File: src/rtl/debug_snapshot_tx.sv
// debug_snapshot_tx
// Captures one channel's debug word when a dump is requested and sends it to a
// byte-wide UART transmitter, least significant byte first. After the data bytes
// an optional ready terminator is sent. The capture is a private snapshot, so the
// channel inputs may change freely while the dump is in flight.
// An out-of-range channel select produces a terminator-only dump. It is flagged
// with o_err in the same cycle as o_done.
module debug_snapshot_tx #(
    parameter int          NUM_CH    = 4,
    parameter int          DATA_W    = 136,
    parameter int          LEN_W     = $clog2(DATA_W/8 + 1),
    parameter logic [7:0]  TERM_BYTE = 8'h52,
    parameter bit          TERM_EN   = 1'b1
) (
    input  logic                                                i_clk,
    input  logic                                                i_rst_n,
    input  logic                                                i_req,
    input  logic [((NUM_CH > 1) ? $clog2(NUM_CH) : 1)-1:0]      i_ch_sel,
    input  logic [NUM_CH*DATA_W-1:0]                            i_ch_data,
    input  logic [NUM_CH*LEN_W-1:0]                             i_ch_len,
    output logic [7:0]                                          o_tx_data,
    output logic                                                o_tx_start,
    input  logic                                                i_tx_done,
    output logic                                                o_busy,
    output logic                                                o_done,
    output logic                                                o_err
);

    localparam int NB    = DATA_W / 8;
    localparam int SEL_W = (NUM_CH > 1) ? $clog2(NUM_CH) : 1;

    typedef enum logic [2:0] {
        S_IDLE      = 3'd0,
        S_SEND      = 3'd1,
        S_WAIT      = 3'd2,
        S_TERM      = 3'd3,
        S_TERM_WAIT = 3'd4,
        S_FIN       = 3'd5
    } state_t;

    state_t              state_q, state_d;
    logic [LEN_W-1:0]    idx_q, idx_d;
    logic [LEN_W-1:0]    len_q, len_d;
    logic [DATA_W-1:0]   snap_q, snap_d;
    logic                err_q, err_d;

    logic                sel_ok;
    logic [DATA_W-1:0]   cap_data;
    logic [LEN_W-1:0]    cap_len_raw;
    logic [LEN_W-1:0]    cap_len;
    logic [LEN_W-1:0]    idx_inc;
    logic [7:0]          cur_byte;

    // Select the requested channel and clamp its byte count to the word size.
    always_comb begin
        sel_ok      = 1'b0;
        cap_data    = '0;
        cap_len_raw = '0;
        for (int k = 0; k < NUM_CH; k++) begin
            if (i_ch_sel == SEL_W'(k)) begin
                sel_ok      = 1'b1;
                cap_data    = i_ch_data[k*DATA_W +: DATA_W];
                cap_len_raw = i_ch_len[k*LEN_W +: LEN_W];
            end
        end
        // A missing channel dumps nothing but the terminator.
        if (!sel_ok) begin
            cap_len = '0;
        end else if (cap_len_raw > LEN_W'(NB)) begin
            cap_len = LEN_W'(NB);
        end else begin
            cap_len = cap_len_raw;
        end
    end

    // Pick the snapshot byte addressed by the current index, LSB first.
    always_comb begin
        cur_byte = 8'h00;
        for (int b = 0; b < NB; b++) begin
            if (idx_q == LEN_W'(b)) begin
                cur_byte = snap_q[b*8 +: 8];
            end
        end
    end

    // State, byte index and snapshot registers; reset clears everything at once.
    always_ff @(posedge i_clk or negedge i_rst_n) begin
        if (!i_rst_n) begin
            state_q <= S_IDLE;
            idx_q   <= '0;
            len_q   <= '0;
            snap_q  <= '0;
            err_q   <= 1'b0;
        end else begin
            state_q <= state_d;
            idx_q   <= idx_d;
            len_q   <= len_d;
            snap_q  <= snap_d;
            err_q   <= err_d;
        end
    end

    // Next-state logic: capture on request, then step through the bytes and terminator.
    always_comb begin
        state_d = state_q;
        idx_d   = idx_q;
        len_d   = len_q;
        snap_d  = snap_q;
        err_d   = err_q;
        idx_inc = idx_q + LEN_W'(1);
        case (state_q)
            S_IDLE: begin
                if (i_req) begin
                    snap_d = cap_data;
                    len_d  = cap_len;
                    err_d  = !sel_ok;
                    idx_d  = '0;
                    if (cap_len == '0) begin
                        state_d = TERM_EN ? S_TERM : S_FIN;
                    end else begin
                        state_d = S_SEND;
                    end
                end
            end
            S_SEND: begin
                state_d = S_WAIT;
            end
            S_WAIT: begin
                if (i_tx_done) begin
                    idx_d = idx_inc;
                    if (idx_inc < len_q) begin
                        state_d = S_SEND;
                    end else begin
                        state_d = TERM_EN ? S_TERM : S_FIN;
                    end
                end
            end
            S_TERM: begin
                state_d = S_TERM_WAIT;
            end
            S_TERM_WAIT: begin
                if (i_tx_done) begin
                    state_d = S_FIN;
                end
            end
            S_FIN: begin
                state_d = S_IDLE;
            end
            default: begin
                state_d = S_IDLE;
            end
        endcase
    end

    // Outputs decoded from state only, so reset forces them low immediately.
    always_comb begin
        o_tx_data  = 8'h00;
        o_tx_start = 1'b0;
        o_busy     = 1'b0;
        o_done     = 1'b0;
        o_err      = 1'b0;
        case (state_q)
            S_SEND: begin
                o_tx_start = 1'b1;
                o_tx_data  = cur_byte;
                o_busy     = 1'b1;
            end
            S_WAIT: begin
                o_tx_data  = cur_byte;
                o_busy     = 1'b1;
            end
            S_TERM: begin
                o_tx_start = 1'b1;
                o_tx_data  = TERM_BYTE;
                o_busy     = 1'b1;
            end
            S_TERM_WAIT: begin
                o_tx_data  = TERM_BYTE;
                o_busy     = 1'b1;
            end
            S_FIN: begin
                o_done     = 1'b1;
                o_err      = err_q;
            end
            default: begin
                o_tx_data  = 8'h00;
            end
        endcase
    end

endmodule

File: config.mk
export PLATFORM = ihp-sg13g2
export DESIGN_NAME = debug_snapshot_tx
export DESIGN_NICKNAME = d
export VERILOG_FILES = /design/src/rtl/debug_snapshot_tx.sv
export SDC_FILE = /design/constraint.sdc
export NUM_CORES = 1
export LEC_CHECK = 0
export BUFFER_PORTS_ARGS = -buffer_cell sg13g2_buf_2
export CORE_MARGIN = 25
export CORE_UTILIZATION = 40
export DETAILED_ROUTE_END_ITERATION = 10
export PLACE_DENSITY = 0.74
export REMOVE_ABC_BUFFERS = 1
export SLEW_MARGIN = 5
export SYNTH_ARGS = -nofsm -noshare
export SYNTH_HDL_FRONTEND = slang
export SYNTH_SLANG_ARGS = --single-unit
File: constraint.sdc
create_clock -name i_clk -period 1.6 [get_ports i_clk]
set_input_delay 0.32 -clock i_clk [delete_from_list [all_inputs] [get_ports i_clk]]
set_output_delay 0.32 -clock i_clk [all_outputs]
set_load 0.1 [all_outputs]
==> metrics.md <==
| Metric | Value |
|---|---|
| CTS max path bufs | 3 |
| DP HPWL | 58.8 mm |
| Port Buf Inserts | 580 |
| IO Pins | 582 |
| CTS Hold Bufs | 0 |
| Routed length per instance | 45.2 µm |
| CTS Buf Count | 49 |
| Final Hold Fails | 0 |
| RSZ-0062 raised after global routing | true |
| Arr. time, crit path | 1.64 ns |
| TritonCTS Sinks | 149 |
| Syn. warnings | 1 |
| Pwr/cell area | 710 nW/µm² |
| First-pass GRT wire length | 90.6 mm |
| Crit-path cells | nor3_2 -> buf_2 -> and2_2 -> a22oi_1 -> nand2_2 -> nor3_2 -> o21ai_1 -> buf_16 |
| Global route overflow | 0 |
| Hold Startpoint | i_tx_done |
| Largest net degree at the start of global routing | 17 |
| Via Count | 9544 |
| All-layer global routing usage | 12.1% |
| Leakage | 1.42 µW |
| Cell taking the most area after synthesis | dfrbpq_1 |
| Startpoint Class | register |
| Top Family by Delay on Critical Path | simple AND/OR/NAND/NOR gates |
| Final setup fails | 8 |
| MaxCap Viol Count | 0 |
| WHS Endpoint | state_q[0]$_DFFE_PN0P_ |
| Clock Latency Late Sink | around 0.37 ns |
| Final Skew | 0.00505 ns |
| Path type of the worst min-delay path | input pin to register |
| Mean number of vias per cell | approximately 6.4 |
| Max-fanout violation count | 1 |
| Reg2Reg Depth | 8 |
| Setup ws final | -0.360 ns |
| Peak VDD IR | 10300 µV |
| Residual antenna-violating net count after detailed routing | 0 |
| Failing checks | fanout limit, setup timing |
| Cell count after synthesis | ~740 |
| GPL Wtd Cong | 0.645 |
| Tap Cells | 0 |
| Mapped Area | approximately 18000 µm² |
| Worst-path fanout max | 7 |
| Top post-synthesis cells by area | dfrbpq_1 (40%), mux4_1 (29%), mux2_1 (14%) |
| Reg clk slew, reported paths | 0.03 ns |
| Root buf cell | buf_8 |
| R2r setup slk | 0.27 ns |
| Initial antenna violation count | 0 |
| Die Y | 265 µm |
| Synth top area share | a little under 40% |
| Status | complete, but fails checks |
| Total Neg Setup Slack | -2.58 ns |
| Library cells used by synthesis | 32 |
| Worst slew margin | around 90% |
| Die area | 70100 µm² |
| H-tree depth | 5 |
| Setup CP Type | register to output pin |
| Placed cell areas | 24600 µm² |
| R2r endpoint | state_q[1]$_DFFE_PN0P_ |
| Final wirelength | between 60 and 70 mm |
| Antenna Cells | 0 |
| Fin crit share | 123% |
| Syn_area_per_cell | between 20 and 30 µm² |
| Crit-path slowest cell | dfrbpq_2 |
| Least-Margin Pin Slew | 0.256 ns |
| Core Region | 45300 µm² |
| Die X | 265 µm |
| Top FF cell, synth | dfrbpq_1 |
| Worst setup EP type | output pin |
| Vias in the first global route | around 10000 |
| DR pass1 iterations | 5 |
| Tmin final | 1.96 ns |
| Flops & latches, synth | approximately 150 |
| Nets | ~2000 |
| Slew Viols, Final | 0 |
| Critical Path RT | 1.28 ns |
| WHS Path Cells | 3 |
| WP buf/inv | 2 |
| Worst path max stage delay | 0.22 ns |
| Setup Slack @ Placement | -0.0412 ns |
| CP most frequent cell | nor3_2 |
| DRC violations left | 0 |
| Row count | 56 |
| Initial drt markers | 719 |
| R2r startpoint | idx_q[0]$_DFFE_PN0P_ |
| CTS tree | done |
| Finished Cell Area | approximately 27000 µm² |
| Seq/Total Area, Yosys | 39.5% |
| Most common cell in the netlist | dfrbpq_1 |
| P&R area growth vs syn | 44.3% |
| Layout cell share with drive strength beyond 1 | 50.8% |
| Most frequent cells after synthesis | dfrbpq_1 (149), mux4_1 (141), mux2_1 (139) |
| FMAX | a little over 500 MHz |
| Starting Density | 40.7% |
[cells in the final DEF (no fill, tap or decap), types with 8 or more instances in the layout]
master,instances
nand3_1,10
dfrbpq_1,141
nand2b_1,9
nand2_1,16
mux2_1,139
mux4_1,141
buf_1,107
dfrbpq_2,8
o21ai_1,21
a22oi_1,67
nor2_2,11
nor3_2,9
buf_4,16
buf_16,25
nand4_1,10
a21oi_1,12
buf_2,608
inv_1,23
buf_8,56
nor2_1,9
[worst reg2reg max path: cells and delay by family (launching register included)]
kind	cells	stage delay (ns)
flops	1	0.24
compound gates	3	0.28
simple gates	3	0.35
buf+inv	2	0.31
[flip-flops by register name (all words and copies together) (netlist names)]
| register | count |
|---|---|
| idx_q | 5 |
| len_q | 5 |
| snap_q | 136 |
| state_q | 3 |
[power by group]
| part | switching (µW) | total [µW] | internal (µW) |
|---|---|---|---|
| clock | 1320 | 4310 | 2980 |
| combinational | 2630 | 6050 | 3420 |
| sequential | 986 | 8580 | 7590 |
| total | 4940 | 18900 | 14000 |
[how the worst max path moves through the flow]
stage               slack (ns)              endpoint  cells after the start                   start
CTS                      -0.32          o_tx_data[6]                      8    idx_q[3]$_DFFE_PN0P_
floorplan                -3.86  len_q[0]$_DFFE_PN0P_                      3  state_q[0]$_DFFE_PN0P_
finish                   -0.36          o_tx_data[4]                      8    idx_q[0]$_DFFE_PN0P_
detailed placement       -0.04          o_tx_data[1]                      9    idx_q[1]$_DFFE_PN0P_
global placement         0.004          o_tx_data[1]                      8    idx_q[2]$_DFFE_PN0P_
global route             -0.46          o_tx_data[6]                      8    idx_q[0]$_DFFE_PN0P_
[per-layer routing]
layer   track usage, %  up-vias  routed length (µm)  part of all wire [%]
Metal1               -     4746                   -                     -
Metal5               0        -                  12                 0.018
Metal2            28.9     4533               35000                    52
Metal4           0.472        4                1980                   2.9
Metal3            19.9      261               30300                    45
[cell families after synthesis]
group | count (synthesis) | synth area share [%]
AOI/OAI and AO/OA | 110 | 6.17
other | 1 | 0.0393
buffers and inverters | 87 | 5.63
DFF | 149 | 39.5
muxes | 280 | 42.8
and+or+nand+nor | 110 | 5.86
[layout make-up]
cell class | count | area [µm²]
Clock buffer | 49 | 1500
Timing Repair Buffer | 763 | 7480
Multi-Input combinational cell | 500 | 10200
Sequential cell | 149 | 7310
Fill cell | 2263 | 18700
Clock inverter | 11 | 59.9
Tie cell | 1 | 7.26
Inverter | 14 | 79.8
[repair_timing]
| item | 4_1_cts | 5_1_grt |
|---|---|---|
| setup buffers | 18 | 9 |
| hold endpoints to repair | 0 | 0 |
| setup endpoints to repair | 9 | 9 |
| gates resized for setup | 33 | 25 |
| pin swaps | 32 | 22 |
[through the flow]
stage          hold slack (ns)  total power [µW]  util [%]  instances
6_report                 0.185             18900      58.8       1487
5_1_grt                  0.173             19600      58.8       1487
4_1_cts                  0.162             18800      58.4       1479
3_5_place_dp             0.289             14400      54.4       1403
3_3_place_gp             0.282             14300      54.4       1403
2_1_floorplan            0.262             11800         -        664
Power figures use the tool's default switching activity.
